$ cat src/rtl/fetch_queue.sv
// rtl/fetch_queue.sv - instruction fetch PC generator with a DEPTH-entry prefetch queue.
// Defining FETCH_QUEUE_BYPASS_EN forwards a returning word straight to decode when the queue is empty.
module fetch_queue #(
  parameter int          DEPTH      = 4,
  parameter logic [31:0] RESET_ADDR = 32'h0
) (
  input  logic                       i_clk,
  input  logic                       i_rst,
  output logic [31:0]                o_addr_i,
  output logic                       o_rd_i,
  input  logic                       i_valid_i,
  input  logic [31:0]                i_data_in_i,
  input  logic                       i_branch_en,
  input  logic [31:0]                i_branch_addr,
  input  logic                       i_inst_ready,
  output logic                       o_inst_valid,
  output logic [31:0]                o_inst,
  output logic [31:0]                o_pc,
  output logic [31:0]                o_ret,
  output logic [$clog2(DEPTH):0]     o_count
);

  localparam int AW = $clog2(DEPTH);
  localparam int CW = AW + 1;
  localparam logic [CW-1:0] FULL = CW'(DEPTH);

  logic [31:0]   pc_q, pc_d;
  logic [AW-1:0] head_q, head_d, tail_q, tail_d;
  logic [CW-1:0] count_q, count_d;
  logic [31:0]   inst_mem_q [DEPTH];
  logic [31:0]   pc_mem_q   [DEPTH];

  logic        push, pop, pop_stored, store, byp, stored_valid;
  logic [31:0] head_inst, head_pc;

  assign stored_valid = (count_q != '0);
  assign o_rd_i       = !i_rst && !i_branch_en && (count_q != FULL);
  assign push         = o_rd_i && i_valid_i;

`ifdef FETCH_QUEUE_BYPASS_EN
  assign byp = push && !stored_valid;
`else
  assign byp = 1'b0;
`endif

  assign o_inst_valid = stored_valid || byp;
  assign pop          = o_inst_valid && i_inst_ready;
  assign pop_stored   = pop && stored_valid;
  // A bypassed word that decode takes immediately never lands in storage.
  assign store        = push && !(byp && i_inst_ready);

  always_comb begin
    head_inst = 32'h0;
    head_pc   = 32'h0;
    if (stored_valid) begin
      head_inst = inst_mem_q[head_q];
      head_pc   = pc_mem_q[head_q];
    end else if (byp) begin
      head_inst = i_data_in_i;
      head_pc   = pc_q;
    end
  end

  assign o_inst   = head_inst;
  assign o_pc     = head_pc;
  assign o_ret    = o_inst_valid ? head_pc + 32'd4 : 32'h0;
  assign o_addr_i = pc_q;
  assign o_count  = count_q;

  always_comb begin
    pc_d    = pc_q;
    head_d  = head_q;
    tail_d  = tail_q;
    count_d = count_q;
    if (i_branch_en) begin
      pc_d    = i_branch_addr;
      head_d  = '0;
      tail_d  = '0;
      count_d = '0;
    end else begin
      if (push)       pc_d   = pc_q + 32'd4;
      if (store)      tail_d = tail_q + 1'b1;
      if (pop_stored) head_d = head_q + 1'b1;
      count_d = count_q + CW'(store) - CW'(pop_stored);
    end
  end

  always_ff @(posedge i_clk) begin
    if (i_rst) begin
      pc_q    <= RESET_ADDR;
      head_q  <= '0;
      tail_q  <= '0;
      count_q <= '0;
    end else begin
      pc_q    <= pc_d;
      head_q  <= head_d;
      tail_q  <= tail_d;
      count_q <= count_d;
    end
  end

  always_ff @(posedge i_clk) begin
    if (store) begin
      inst_mem_q[tail_q] <= i_data_in_i;
      pc_mem_q[tail_q]   <= pc_q;
    end
  end

endmodule

$ cat config.mk
export PLATFORM = ihp-sg13g2
export DESIGN_NAME = fetch_queue
export DESIGN_NICKNAME = d
export VERILOG_FILES = /design/src/rtl/fetch_queue.sv
export SDC_FILE = /design/constraint.sdc
export NUM_CORES = 1
export LEC_CHECK = 0
export BUFFER_PORTS_ARGS = -buffer_cell sg13g2_buf_2
export CORE_MARGIN = 20
export CORE_UTILIZATION = 46
export CTS_CLUSTER_SIZE = 7
export DETAILED_ROUTE_END_ITERATION = 8
export HOLD_SLACK_MARGIN = 0.12
export MAX_ROUTING_LAYER = Metal4
export PLACE_DENSITY = 0.7
export SLEW_MARGIN = 25
export SYNTH_ARGS = -nofsm -noshare
export SYNTH_HDL_FRONTEND = slang
export SYNTH_SLANG_ARGS = --single-unit
$ cat constraint.sdc
create_clock -name i_clk -period 1.9 [get_ports i_clk]
set_input_delay 0.38 -clock i_clk [delete_from_list [all_inputs] [get_ports i_clk]]
set_output_delay 0.38 -clock i_clk [all_outputs]
set_load 0.05 [all_outputs]
== Word level (Yosys, flattened, before mapping) ==
Memories as Yosys holds them, arrays and structs flattened. A register that Yosys moved wholly into a read port is not among the register bits.
Index checks and enable logic that the tools add are counted.

* Register bits: 39
* Bits in writable memories: 256
* Bits of input ports: 69
* Output and inout port bits: 133
* Memories kept: 2

{| class="wikitable"
|+ Memory list
! name !! words !! bits a word !! rd ports !! clocked after Yosys merged registers in !! write ports !! line !! text
|-
| inst_mem_q || 4 || 32 || 1 || 1 || 1 || 30 || <nowiki>logic [31:0] inst_mem_q [DEPTH];</nowiki>
|-
| pc_mem_q || 4 || 32 || 1 || 1 || 1 || 31 || <nowiki>logic [31:0] pc_mem_q [DEPTH];</nowiki>
|}

* Add/subtract/negate cells: 6
* Eq/ne operators: 1
* Muxes and demuxes: 11
* Reduce and logical (&&, ||, !) cells: 10

{| class="wikitable"
|+ Operator list
! kind !! number
|-
| $mux W32 || 5
|-
| $add A32 B3 Y32 const B || 2
|-
| $mux W2 || 4
|-
| $logic_and A1 B1 Y1 || 5
|-
| $add A2 B1 Y2 const B || 2
|-
| $add A3 B1 Y3 || 1
|-
| $ne A3 B3 Y1 const B || 1
|-
| $reduce_bool A3 Y1 || 1
|-
| $sub A3 B1 Y3 || 1
|-
| $logic_not A1 Y1 || 2
|-
| $mux W1 || 2
|-
| $reduce_bool A2 Y1 || 1
|-
| $reduce_or A2 Y1 || 1
|}

== Logic depth before layout (Yosys ltp) ==
Gate-level depths: netlist of run 1.

* Depth after elaboration: 6
* Mapped depth: 11
* Mapped depth without buffers: 8

== Worst setup path before layout of run 1 ==
No wires, ideal clock.

* Path kind: reg-to-output
* Start: register count_q[0] (netlist: o_count[0])
* End: output o_ret[30]
* Arrival time: 1.950 ns
* Data required time: 1.520 ns
* Setup slack: -0.430 ns
* Stages on the path, launching flop included: 11
* Cells stage by stage: dfrbpq_1 buf_2 nor3_1 buf_8 inv_2 and2_1 nand3_1 buf_8 nor4_2 nand4_1 xnor2_1

* Cells in the longest elaborated chain, start to end: 4

{| class="wikitable"
|+ Ends and longest elaborated chain
! element !! line !! text
|-
| from (decl) || 29 || <nowiki>logic [CW-1:0] count_q, count_d;</nowiki>
|-
| from (signal assigned) || 98 || <nowiki>count_q <= count_d;</nowiki>
|-
| $reduce_bool A3 Y1 || 36 || <nowiki>assign stored_valid = (count_q != '0);</nowiki>
|-
| $mux W32 || 55 || <nowiki>if (stored_valid) begin</nowiki>
|-
| named net o_pc[6] || 18 || <nowiki>output logic [31:0] o_pc,</nowiki>
|-
| $add A32 B3 Y32 || 66 || <nowiki>assign o_ret = o_inst_valid ? head_pc + 32'd4 : 32'h0;</nowiki>
|-
| $mux W32 || 66 ||
|-
| to (decl) || 19 || <nowiki>output logic [31:0] o_ret,</nowiki>
|}

The timed path passes the listed nets, and every way through them passes these cells.

==> metrics.txt, run 1 <==
# TYPE chip_impl_metric gauge
chip_impl_metric{name="synth-seq-cells",unit=""} 297
chip_impl_info{name="hold_path_class",value="primary input to flop"} 1
chip_impl_metric{name="post_drt_via_cell_ratio",unit=""} 5.69
chip_impl_metric{name="syn_inst_count",unit=""} 1178
chip_impl_metric{name="clkSinkCount",unit=""} 297
chip_impl_metric{name="grt_usage",unit=""} 0.120
chip_impl_metric{name="initial_antenna_violation_count",unit=""} 0
chip_impl_metric{name="critical_path.max_stage_delay",unit="ns"} 0.22
chip_impl_metric{name="final_cell_count_no_fill",unit=""} 1831
chip_impl_metric{name="timing.slew.headroom",unit=""} 0.881
chip_impl_metric{name="worstSkewPairLatency",unit="ns"} 0.32
chip_impl_metric{name="count_of_antenna_diodes_in_the_layout",unit=""} 0
chip_impl_metric{name="globalRoute.totalOverflow",unit=""} 0
chip_impl_metric{name="synth_area_per_cell",unit="sq um"} 22.9
chip_impl_metric{name="drt_iter0_drc",unit=""} 377
chip_impl_metric{name="initial_core_util",unit=""} 0.468
chip_impl_metric{name="clk_slew_on_worst_s_h_paths",unit="ns"} 0.03
chip_impl_metric{name="number_of_cell_rows",unit=""} 63
chip_impl_metric{name="grt_pass1_vias",unit=""} 11400
chip_impl_metric{name="vias",unit=""} 10400
chip_impl_info{name="synth_area_leaders",value="sg13g2_dfrbpq_1, sg13g2_mux2_1, sg13g2_mux4_1"} 1
chip_impl_metric{name="pwr_density_cell",unit="nW/um^2"} 461
chip_impl_metric{name="core_area",unit="sq um"} 57500
chip_impl_metric{name="synth.lib_cells_used.distinct",unit=""} 34
chip_impl_metric{name="fin_crit_sh",unit=""} 1.19
chip_impl_metric{name="grt_max_degree",unit=""} 9
chip_impl_metric{name="firstDrtPassIters",unit=""} 5
chip_impl_metric{name="finalHoldViolCount",unit=""} 0
chip_impl_metric{name="placed_cell_area",unit="sq um"} 31500
chip_impl_metric{name="crit_fanout",unit=""} 8
chip_impl_metric{name="yosys.area.top_type_share",unit=""} 0.540
chip_impl_metric{name="drv_fanout",unit=""} 0
chip_impl_metric{name="route.layer.metal2.wl",unit="um"} 27700
chip_impl_metric{name="finish.net_count",unit=""} 1892
chip_impl_metric{name="layout_min_cycle_time",unit="ns"} 2.27
chip_impl_info{name="top_family_by_delay_on_critical_path",value="simple AND/OR/NAND/NOR gates"} 1
chip_impl_metric{name="postLayoutSetupSlackWorst",unit="ns"} -0.368
chip_impl_metric{name="drt_wl_total",unit="um"} 54000
chip_impl_info{name="worstSetupPathType",value="flop to output port"} 1
chip_impl_metric{name="largest_buffer_count_on_any_clock_path",unit=""} 3
chip_impl_info{name="status",value="finished with violations"} 1
chip_impl_metric{name="timing.hold.worst_path_depth",unit=""} 2
chip_impl_metric{name="synthesis.area",unit="sq um"} 26900
chip_impl_metric{name="route.detailed.drc",unit=""} 0
chip_impl_metric{name="die_width",unit="um"} 282
chip_impl_metric{name="io-pin-count",unit=""} 202
chip_impl_info{name="crit_path_end_kind",value="output port"} 1
chip_impl_info{name="unrepaired_setup_endpoints_after_global_routing",value="yes"} 1
chip_impl_metric{name="finalMaxSlewViolations",unit=""} 0
chip_impl_metric{name="place.gp.congestion",unit=""} 0.699
chip_impl_info{name="violations",value="negative setup slack"} 1
chip_impl_metric{name="fmax",unit="MHz"} 441
chip_impl_metric{name="required_time_of_the_worst_setup_path",unit="ns"} 1.52
chip_impl_metric{name="tightest_slew",unit="ns"} 0.298
chip_impl_metric{name="post_drt_wl_per_cell",unit="um"} 29.5
chip_impl_metric{name="grt_pass1_wl",unit="um"} 81700
chip_impl_metric{name="path_buf_inv",unit=""} 4
chip_impl_metric{name="yosysWarnings",unit=""} 1
chip_impl_metric{name="taps_inserted",unit=""} 0
chip_impl_metric{name="die_h",unit="um"} 282
chip_impl_info{name="post_synth_top_area_cell",value="sg13g2_dfrbpq_1"} 1
chip_impl_metric{name="finalClockSkew",unit="ns"} 0.00774
chip_impl_metric{name="worst-r2r-setup-slack",unit="ns"} 0.28
chip_impl_metric{name="final_layout_size_suffix_gt1_frac",unit=""} 0.212
chip_impl_metric{name="drv.max_cap_violation_count",unit=""} 0
chip_impl_info{name="worst_path_max_delay_cell",value="sg13g2_mux4_1"} 1
chip_impl_metric{name="ir_worst_vdd",unit="V"} 0.00499
chip_impl_metric{name="port_buffers",unit=""} 201
chip_impl_metric{name="reg2regPathDepth",unit=""} 6
chip_impl_metric{name="stdcell_area",unit="sq um"} 34900
chip_impl_info{name="clock-root-buffer",value="sg13g2_buf_8"} 1
chip_impl_info{name="timing_endpoint_of_the_critical_path",value="o_ret[30]"} 1
chip_impl_metric{name="detailedPlacementHpwl",unit="um"} 41400
chip_impl_info{name="tritoncts",value="built"} 1
chip_impl_metric{name="cts_max_level",unit=""} 3
chip_impl_info{name="worstSetupStartpointType",value="flop"} 1
chip_impl_info{name="synth.most_common_cell",value="sg13g2_dfrbpq_1"} 1
chip_impl_metric{name="flow.area_growth_from_synthesis",unit="%"} 29.7
chip_impl_metric{name="tritoncts_buffers",unit=""} 52
chip_impl_metric{name="utilization",unit=""} 0.608
chip_impl_metric{name="placedCellCount",unit=""} 1753
chip_impl_metric{name="fillCellCount",unit=""} 2778
chip_impl_metric{name="detail-route-antenna-nets",unit=""} 0
chip_impl_metric{name="route.metal4.wl",unit="um"} 1280
chip_impl_info{name="synth_top_flop_cell",value="sg13g2_dfrbpq_1"} 1
chip_impl_metric{name="crit_cells",unit=""} 10
chip_impl_info{name="worst_path_cell_trace",value="buf_16, mux4_1, and4_1, nand4_1, buf_2, nor4_2, buf_8, nand4_1, xnor2_1, buf_8"} 1
chip_impl_info{name="crit-reg2reg-launch",value="o_addr_i[5]$_SDFFE_PP0P_"} 1
chip_impl_metric{name="dr_wl_metal3",unit="um"} 25000
chip_impl_metric{name="critPathArrivalTime",unit="ns"} 1.89
chip_impl_info{name="netlist_top_cells_count",value="sg13g2_dfrbpq_1, sg13g2_mux2_1, sg13g2_and2_1, sg13g2_mux4_1, sg13g2_nand2_1"} 1
chip_impl_info{name="r2r_end",value="o_addr_i[26]$_SDFFE_PP0P_"} 1
chip_impl_metric{name="design.die.area",unit="sq um"} 79500
chip_impl_metric{name="synth_seq_area_share",unit=""} 0.540
chip_impl_metric{name="setup_viol",unit=""} 23
chip_impl_metric{name="leakage",unit="nW"} 1680
-- stage by stage --
stage          hold WS [ns]  total power (W)  setup TNS [ns]  setup WS [ns]
6_report              0.233           0.0161           -7.34         -0.368
2_1_floorplan         0.262          0.00984          -13.08         -0.229
3_3_place_gp          0.273           0.0101          -0.844        -0.0763
4_1_cts               0.205           0.0162           -7.51         -0.385
5_1_grt               0.213           0.0165          -10.96         -0.486
3_5_place_dp          0.280           0.0102           -1.38        -0.0957
-- registers in the layout (all words and copies together) (netlist names), named ones only --
register / count
tail_q: 2
o_addr_i: 32
pc_mem_q: 128
head_q: 2
o_count: 3
inst_mem_q: 128
-- cell families (layout without fill, tap and decap cells) --
kind of cell / count (synthesis) / in the layout / synth area share
simple gates: 281 / 281 / 0.0915
other cells: 1 / 297 / 0.000269
mux: 315 / 315 / 0.261
xor+xnor: 26 / 26 / 0.0140
compound gates: 113 / 113 / 0.0410
buf+inv: 145 / 502 / 0.0519
flops: 297 / 297 / 0.540
-- per-layer routing --
metal	part of all wire	track usage	vias to the layer above
Metal1	-	-	5498
Metal3	0.46	0.146	210
Metal5	0	-	-
Metal4	0.024	0.000756	0
Metal2	0.51	0.206	4719
-- worst register-to-register path: cells and delay by family (launching register included) --
family | cells | stage delay (ns)
AO/OA/AOI/OAI | 2 | 0.20
AND/OR/NAND/NOR | 4 | 1.01
flip-flops | 1 | 0.27
-- final cells by class --
class,count,area [sq um],area share
timing repair buffer,415,4550,0.130
clock buffer,61,2420,0.0692
sequential,297,14600,0.417
tie,297,2160,0.0617
inverter,25,142,0.00405
multi-input combinational,735,11100,0.318
clock inverter,1,10.9,0.000312
-- placed cells by master, fill, tap and decap left out, types with 3 or more instances in the layout --
cell type | synthesis | final
sg13g2_nand2_1 | 66 | 61
sg13g2_buf_8 | 6 | 45
sg13g2_nor2_2 | 0 | 8
sg13g2_mux2_2 | 0 | 3
sg13g2_buf_4 | 2 | 50
sg13g2_nor3_2 | 0 | 6
sg13g2_dfrbpq_2 | 0 | 4
sg13g2_nand3_1 | 20 | 20
sg13g2_nand3b_1 | 4 | 4
sg13g2_nand2b_1 | 7 | 7
sg13g2_inv_2 | 1 | 3
sg13g2_a221oi_1 | 6 | 6
sg13g2_a21o_1 | 5 | 5
sg13g2_mux4_1 | 66 | 66
sg13g2_nand4_1 | 15 | 15
sg13g2_o21ai_1 | 47 | 47
sg13g2_inv_1 | 24 | 22
sg13g2_or2_1 | 4 | 4
sg13g2_tiehi | 1 | 297
sg13g2_and2_2 | 0 | 6
sg13g2_xor2_1 | 7 | 7
sg13g2_and4_1 | 6 | 6
sg13g2_nor2_1 | 49 | 41
sg13g2_nor2b_1 | 9 | 9
sg13g2_nand2_2 | 0 | 5
sg13g2_and3_1 | 4 | 4
sg13g2_nor3_1 | 18 | 12
sg13g2_nor4_1 | 6 | 4
sg13g2_a22oi_1 | 16 | 16
sg13g2_mux2_1 | 249 | 246
sg13g2_buf_16 | 5 | 54
sg13g2_dfrbpq_1 | 297 | 293
sg13g2_a21oi_1 | 39 | 38
sg13g2_and2_1 | 70 | 64
sg13g2_nor4_2 | 1 | 3
sg13g2_buf_1 | 59 | 129
sg13g2_buf_2 | 48 | 198
sg13g2_xnor2_1 | 19 | 19
-- timing repair --
| item | CTS | global route |
|---|---|---|
| setup buffers | 6 | 10 |
| hold buffers | 0 | 0 |
| pin swaps | 15 | 9 |
| endpoints found under the setup margin | 79 | 62 |
| resized for setup | 94 | 44 |
-- where the power goes --
| part | switching, W | internal, W | total [W] |
|---|---|---|---|
| combinational | 0.000519 | 0.000529 | 0.00105 |
| sequential | 0.000154 | 0.00894 | 0.00910 |
| clock | 0.00194 | 0.00402 | 0.00596 |
| total | 0.00261 | 0.0135 | 0.0161 |
-- how the worst min path moves through the flow --
stage	start	endpoint	slack, ns
finish	i_rst	o_addr_i[15]$_SDFFE_PP0P_	0.23
floorplan	pc_mem_q[1][11]$_DFFE_PP_	pc_mem_q[1][11]$_DFFE_PP_	0.26
global route	i_rst	o_addr_i[15]$_SDFFE_PP0P_	0.21
global placement	pc_mem_q[3][16]$_DFFE_PP_	pc_mem_q[3][16]$_DFFE_PP_	0.27
detailed placement	pc_mem_q[3][16]$_DFFE_PP_	pc_mem_q[3][16]$_DFFE_PP_	0.28
CTS	i_rst	o_addr_i[15]$_SDFFE_PP0P_	0.21
(Power assumes the default switching activity.)
==> run 2: changes to the inputs <==
- CAP_MARGIN: default -> 30
- CORE_MARGIN: 20 -> default
==> metrics.txt, run 2 (same netlist as run 1, synthesis figures left out) <==
# TYPE chip_impl_metric gauge
chip_impl_metric{name="initial_antenna_violation_count",unit=""} 0
chip_impl_metric{name="placed_cell_area",unit="sq um"} 31500
chip_impl_metric{name="cts_max_level",unit=""} 3
chip_impl_metric{name="post_drt_via_cell_ratio",unit=""} 5.66
chip_impl_metric{name="finalHoldViolCount",unit=""} 0
chip_impl_metric{name="vias",unit=""} 10400
chip_impl_metric{name="tightest_slew",unit="ns"} 0.319
chip_impl_metric{name="grt_usage",unit=""} 0.124
chip_impl_metric{name="critical_path.max_stage_delay",unit="ns"} 0.22
chip_impl_metric{name="tritoncts_buffers",unit=""} 52
chip_impl_metric{name="globalRoute.totalOverflow",unit=""} 0
chip_impl_metric{name="placedCellCount",unit=""} 1746
chip_impl_metric{name="worstSkewPairLatency",unit="ns"} 0.32
chip_impl_metric{name="drt_wl_total",unit="um"} 53400
chip_impl_metric{name="port_buffers",unit=""} 201
chip_impl_metric{name="place.gp.congestion",unit=""} 0.689
chip_impl_info{name="layout_commonest_cell",value="sg13g2_tiehi"} 1
chip_impl_metric{name="post_drt_wl_per_cell",unit="um"} 29.1
chip_impl_metric{name="worst-r2r-setup-slack",unit="ns"} 0.23
chip_impl_metric{name="crit_fanout",unit=""} 8
chip_impl_info{name="violations",value="negative setup slack"} 1
chip_impl_info{name="tritoncts",value="built"} 1
chip_impl_info{name="unrepaired_setup_endpoints_after_global_routing",value="yes"} 1
chip_impl_info{name="timing.critical_path.mode_cell",value="sg13g2_buf_8"} 1
chip_impl_metric{name="count_of_antenna_diodes_in_the_layout",unit=""} 0
chip_impl_info{name="worst_path_cell_trace",value="buf_8, buf_16, buf_16, buf_1, buf_8, mux4_1, and2_1, and2_1, nand4_1, or2_1, mux2_2, buf_8"} 1
chip_impl_metric{name="die_width",unit="um"} 277
chip_impl_info{name="worstSetupStartpointType",value="flop"} 1
chip_impl_metric{name="stdcell_area",unit="sq um"} 35000
chip_impl_metric{name="initial_core_util",unit=""} 0.468
chip_impl_info{name="status",value="finished with violations"} 1
chip_impl_metric{name="finalMaxSlewViolations",unit=""} 0
chip_impl_metric{name="pwr_density_cell",unit="nW/um^2"} 461
chip_impl_info{name="crit_path_end_kind",value="output port"} 1
chip_impl_metric{name="setup_tns",unit="ns"} -7.13
chip_impl_metric{name="finalClockSkew",unit="ns"} 0.0103
chip_impl_info{name="clock-root-buffer",value="sg13g2_buf_8"} 1
chip_impl_metric{name="taps_inserted",unit=""} 0
chip_impl_info{name="worstSetupPathType",value="flop to output port"} 1
chip_impl_metric{name="clkSinkCount",unit=""} 297
chip_impl_metric{name="core_area",unit="sq um"} 57500
chip_impl_metric{name="final_layout_size_suffix_gt1_frac",unit=""} 0.214
chip_impl_metric{name="layout_min_cycle_time",unit="ns"} 2.31
chip_impl_metric{name="design.die.area",unit="sq um"} 76700
chip_impl_metric{name="detailedPlacementHpwl",unit="um"} 41300
chip_impl_metric{name="flow.area_growth_from_synthesis",unit="%"} 30.0
chip_impl_metric{name="route.layer.metal2.wl",unit="um"} 27800
chip_impl_metric{name="route.metal4.wl",unit="um"} 865
chip_impl_metric{name="fmax",unit="MHz"} 433
chip_impl_info{name="highest_layer",value="Metal4"} 1
chip_impl_metric{name="grt_pass1_vias",unit=""} 11300
chip_impl_metric{name="leakage",unit="nW"} 1680
chip_impl_metric{name="firstDrtPassIters",unit=""} 4
chip_impl_metric{name="number_of_cell_rows",unit=""} 63
chip_impl_metric{name="io-pin-count",unit=""} 202
chip_impl_metric{name="drv_fanout",unit=""} 0
chip_impl_metric{name="ir_worst_vdd",unit="V"} 0.00895
chip_impl_info{name="worst_path_max_delay_cell",value="sg13g2_mux4_1"} 1
chip_impl_metric{name="clk_slew_on_worst_s_h_paths",unit="ns"} 0.03
chip_impl_metric{name="required_time_of_the_worst_setup_path",unit="ns"} 1.52
chip_impl_metric{name="dr_wl_metal3",unit="um"} 24800
chip_impl_metric{name="drt_iter0_drc",unit=""} 488
chip_impl_metric{name="grt_pass1_wl",unit="um"} 81100
chip_impl_metric{name="route.detailed.drc",unit=""} 0
chip_impl_metric{name="detail-route-antenna-nets",unit=""} 0
chip_impl_metric{name="finish.net_count",unit=""} 1894
chip_impl_info{name="layout.cells.most_common_list",value="sg13g2_tiehi, sg13g2_dfrbpq_1, sg13g2_mux2_1"} 1
chip_impl_info{name="hold_path_class",value="primary input to flop"} 1
chip_impl_metric{name="largest_buffer_count_on_any_clock_path",unit=""} 3
chip_impl_metric{name="timing.slew.headroom",unit=""} 0.873
chip_impl_metric{name="die_h",unit="um"} 277
chip_impl_metric{name="fillCellCount",unit=""} 2750
chip_impl_metric{name="final_cell_count_no_fill",unit=""} 1837
chip_impl_metric{name="drv.max_cap_violation_count",unit=""} 0
chip_impl_metric{name="critPathArrivalTime",unit="ns"} 1.93
chip_impl_metric{name="grt_max_degree",unit=""} 9
chip_impl_metric{name="fin_crit_sh",unit=""} 1.22
chip_impl_metric{name="postLayoutSetupSlackWorst",unit="ns"} -0.409
chip_impl_metric{name="setup_viol",unit=""} 33
run 2: cell types whose count changed in the layout (fill, tap and decap cells not counted), sizes merged:
cell  previous run  this run
buf            476       482
run 2: path summary, 6_finish.rpt:
path | start | to | cells after the start
worst max-delay path | flop | o_ret[31] | 12
worst max register to register | o_addr_i[5]$_SDFFE_PP0P_ | o_addr_i[22]$_SDFFE_PP0P_ | 6
worst min-delay path | i_rst | o_addr_i[17]$_SDFFE_PP0P_ | 2
worst min register to register | pc_mem_q[2][6]$_DFFE_PP_ | pc_mem_q[2][6]$_DFFE_PP_ | 2
run 2: area by class of cell:
| type | count | area (sq um) | area share |
|---|---|---|---|
| sequential | 297 | 14600 | 0.416 |
| multi-input combinational | 735 | 11100 | 0.317 |
| timing repair buffer | 417 | 4590 | 0.131 |
| clock buffer | 65 | 2450 | 0.0699 |
| tie | 297 | 2160 | 0.0615 |
| inverter | 25 | 145 | 0.00414 |
| clock inverter | 1 | 10.9 | 0.000311 |
run 2: what timing repair did:
action | in CTS | in global routing
setup buffers | 13 | 14
setup endpoints to repair | 80 | 76
hold endpoints to repair | 0 | 0
resized for setup | 104 | 55
hold buffers | 0 | 0
pin swaps | 16 | 17
run 2: per-stage QoR:
stage                     utilization  hold WS (ns)  power [W]  worst slack, ns
after global placement          0.548         0.271     0.0101          -0.0790
after floorplan                     -         0.262    0.00984           -0.229
final                           0.609         0.230     0.0161           -0.409
after global routing            0.609         0.195     0.0166           -0.529
after CTS                       0.603         0.192     0.0162           -0.409
after detailed placement        0.548         0.276     0.0102          -0.0961
run 2: per-layer routing:
layer | GRT usage | vias to the layer above
Metal1 | - | 5513
Metal2 | 0.213 | 4744
Metal3 | 0.151 | 133
Metal4 | 0.000956 | 0
Metal5 | - | -
run 2: worst max-delay path: cells and delay by family, from the launching register on:
| family | cells | cell delay, ns |
|---|---|---|
| buffers and inverters | 6 | 0.52 |
| and+or+nand+nor | 4 | 0.52 |
| muxes | 2 | 0.38 |
| DFF | 1 | 0.19 |
run 2: report_power, final:
group	internal (W)	switching (W)
clock network	0.00405	0.00194
registers	0.00894	0.000154
logic	0.000537	0.000520
==> run 3: changes to the inputs <==
- clock period: 1.9 -> 2.1 ns (I/O delays scaled with it)
==> metrics.txt, run 3 (same netlist as run 1, synthesis figures left out) <==
# TYPE chip_impl_metric gauge
chip_impl_info{name="layout_commonest_cell",value="sg13g2_tiehi"} 1
chip_impl_metric{name="crit_fanout",unit=""} 6
chip_impl_info{name="violations",value="negative setup slack"} 1
chip_impl_metric{name="final_layout_size_suffix_gt1_frac",unit=""} 0.196
chip_impl_metric{name="detail-route-antenna-nets",unit=""} 0
chip_impl_metric{name="leakage",unit="nW"} 1700
chip_impl_metric{name="setup_tns",unit="ns"} -3.40
chip_impl_metric{name="design.die.area",unit="sq um"} 76700
chip_impl_metric{name="finalClockSkew",unit="ns"} 0.0111
chip_impl_info{name="unrepaired_setup_endpoints_after_global_routing",value="yes"} 1
chip_impl_info{name="tritoncts",value="built"} 1
chip_impl_metric{name="drt_iter0_drc",unit=""} 505
chip_impl_metric{name="firstDrtPassIters",unit=""} 4
chip_impl_metric{name="fillCellCount",unit=""} 2780
chip_impl_metric{name="place.gp.congestion",unit=""} 0.733
chip_impl_metric{name="flow.area_growth_from_synthesis",unit="%"} 28.1
chip_impl_metric{name="count_of_antenna_diodes_in_the_layout",unit=""} 0
chip_impl_metric{name="fin_crit_sh",unit=""} 1.10
chip_impl_metric{name="clkSinkCount",unit=""} 297
chip_impl_metric{name="ir_worst_vdd",unit="V"} 0.00764
chip_impl_metric{name="finalMaxSlewViolations",unit=""} 0
chip_impl_metric{name="setup_viol",unit=""} 22
chip_impl_metric{name="placed_cell_area",unit="sq um"} 31200
chip_impl_metric{name="largest_buffer_count_on_any_clock_path",unit=""} 3
chip_impl_metric{name="die_h",unit="um"} 277
chip_impl_metric{name="initial_core_util",unit=""} 0.468
chip_impl_metric{name="finish.net_count",unit=""} 1881
chip_impl_metric{name="vias",unit=""} 10300
chip_impl_metric{name="fmax",unit="MHz"} 432
chip_impl_info{name="clock-root-buffer",value="sg13g2_buf_8"} 1
chip_impl_metric{name="tightest_slew",unit="ns"} 0.330
chip_impl_metric{name="port_buffers",unit=""} 201
chip_impl_metric{name="stdcell_area",unit="sq um"} 34500
chip_impl_metric{name="die_width",unit="um"} 277
chip_impl_metric{name="cts_max_level",unit=""} 3
chip_impl_metric{name="layout_min_cycle_time",unit="ns"} 2.32
chip_impl_metric{name="number_of_cell_rows",unit=""} 63
chip_impl_metric{name="hold-worst-slack",unit="ns"} 0.263
chip_impl_metric{name="finalHoldViolCount",unit=""} 0
chip_impl_metric{name="drt_wl_total",unit="um"} 53800
chip_impl_metric{name="drv_fanout",unit=""} 0
chip_impl_metric{name="post_drt_via_cell_ratio",unit=""} 5.69
chip_impl_info{name="crit_path_end_kind",value="output port"} 1
chip_impl_info{name="worstSetupPathType",value="flop to output port"} 1
chip_impl_metric{name="required_time_of_the_worst_setup_path",unit="ns"} 1.68
chip_impl_metric{name="globalRoute.totalOverflow",unit=""} 0
chip_impl_info{name="worstSetupStartpointType",value="flop"} 1
chip_impl_info{name="status",value="finished with violations"} 1
chip_impl_metric{name="route.detailed.drc",unit=""} 0
chip_impl_metric{name="initial_antenna_violation_count",unit=""} 0
chip_impl_metric{name="taps_inserted",unit=""} 0
chip_impl_metric{name="post_drt_wl_per_cell",unit="um"} 29.6
chip_impl_metric{name="drv.max_cap_violation_count",unit=""} 0
chip_impl_metric{name="grt_pass1_vias",unit=""} 11500
chip_impl_metric{name="critPathArrivalTime",unit="ns"} 1.90
chip_impl_metric{name="io-pin-count",unit=""} 202
chip_impl_metric{name="timing.slew.headroom",unit=""} 0.869
chip_impl_metric{name="tritoncts_buffers",unit=""} 52
chip_impl_metric{name="grt_pass1_wl",unit="um"} 82400
chip_impl_metric{name="pwr_density_cell",unit="nW/um^2"} 423
chip_impl_metric{name="worstSkewPairLatency",unit="ns"} 0.33
chip_impl_metric{name="postLayoutSetupSlackWorst",unit="ns"} -0.216
chip_impl_metric{name="grt_usage",unit=""} 0.126
chip_impl_metric{name="grt_max_degree",unit=""} 9
chip_impl_info{name="hold_path_class",value="primary input to flop"} 1
chip_impl_metric{name="clk_slew_on_worst_s_h_paths",unit="ns"} 0.03
chip_impl_metric{name="core_area",unit="sq um"} 57500
chip_impl_info{name="layout.cells.most_common_list",value="sg13g2_tiehi, sg13g2_dfrbpq_1, sg13g2_mux2_1"} 1
chip_impl_metric{name="detailedPlacementHpwl",unit="um"} 41600
run 3: stage by stage:
step / total power, W / setup slack, ns / instances / utilization
detailed placement: 0.00921 / -0.0533 / 1732 / 0.543
global route: 0.0150 / -0.341 / 1819 / 0.600
global placement: 0.00918 / -0.0437 / 1732 / 0.543
finish: 0.0146 / -0.216 / 1819 / 0.600
floorplan: 0.00890 / -0.0732 / 1474 / -
CTS: 0.0146 / -0.252 / 1808 / 0.596
run 3: per-layer routing:
metal   share of wire  global-route usage  wire length (um)
Metal2           0.51               0.212             27300
Metal3           0.48               0.157             25600
Metal4          0.017             0.00124               932
Metal5              0                   -                 0
run 3: report_power, final:
| part | internal [W] | switching (W) |
|---|---|---|
| registers | 0.00809 | 0.000146 |
| logic | 0.000473 | 0.000476 |
| clock network | 0.00363 | 0.00177 |
| total | 0.0122 | 0.00239 |
run 3: area by class of cell:
| class | count | area [sq um] | share of cell area |
|---|---|---|---|
| multi-input combinational | 735 | 11100 | 0.321 |
| clock inverter | 1 | 10.9 | 0.000315 |
| inverter | 25 | 145 | 0.00421 |
| sequential | 297 | 14600 | 0.422 |
| timing repair buffer | 404 | 4150 | 0.120 |
| tie | 297 | 2160 | 0.0625 |
| clock buffer | 60 | 2410 | 0.0699 |
run 3: path summary, 6_finish.rpt:
path,startpoint,to,slack [ns],depth (start not counted)
setup / recovery,flop,o_ret[24],-0.22,9
hold reg to reg,pc_mem_q[2][12]$_DFFE_PP_,pc_mem_q[2][12]$_DFFE_PP_,0.28,2
setup reg to reg,o_addr_i[6]$_SDFFE_PP0P_,o_addr_i[22]$_SDFFE_PP0P_,0.50,6
hold / removal,i_rst,o_addr_i[17]$_SDFFE_PP0P_,0.26,2
run 3: repair_timing:
| action | in CTS | in global routing |
|---|---|---|
| pin swaps | 20 | 13 |
| hold buffers | 0 | 0 |
| setup buffers | 15 | 11 |
| endpoints found under the setup margin | 68 | 60 |
| resized for setup | 83 | 32 |
run 3: worst max-delay path, cell delays in order, from the launching register on:
cell and delay (ns):
sg13g2_dfrbpq_2 0.24, sg13g2_buf_8 0.11, sg13g2_mux4_1 0.22, sg13g2_and2_2 0.13, sg13g2_and4_1 0.17, sg13g2_nand4_1 0.13
sg13g2_buf_4 0.14, sg13g2_nor4_2 0.13, sg13g2_xnor2_1 0.17, sg13g2_buf_8 0.13
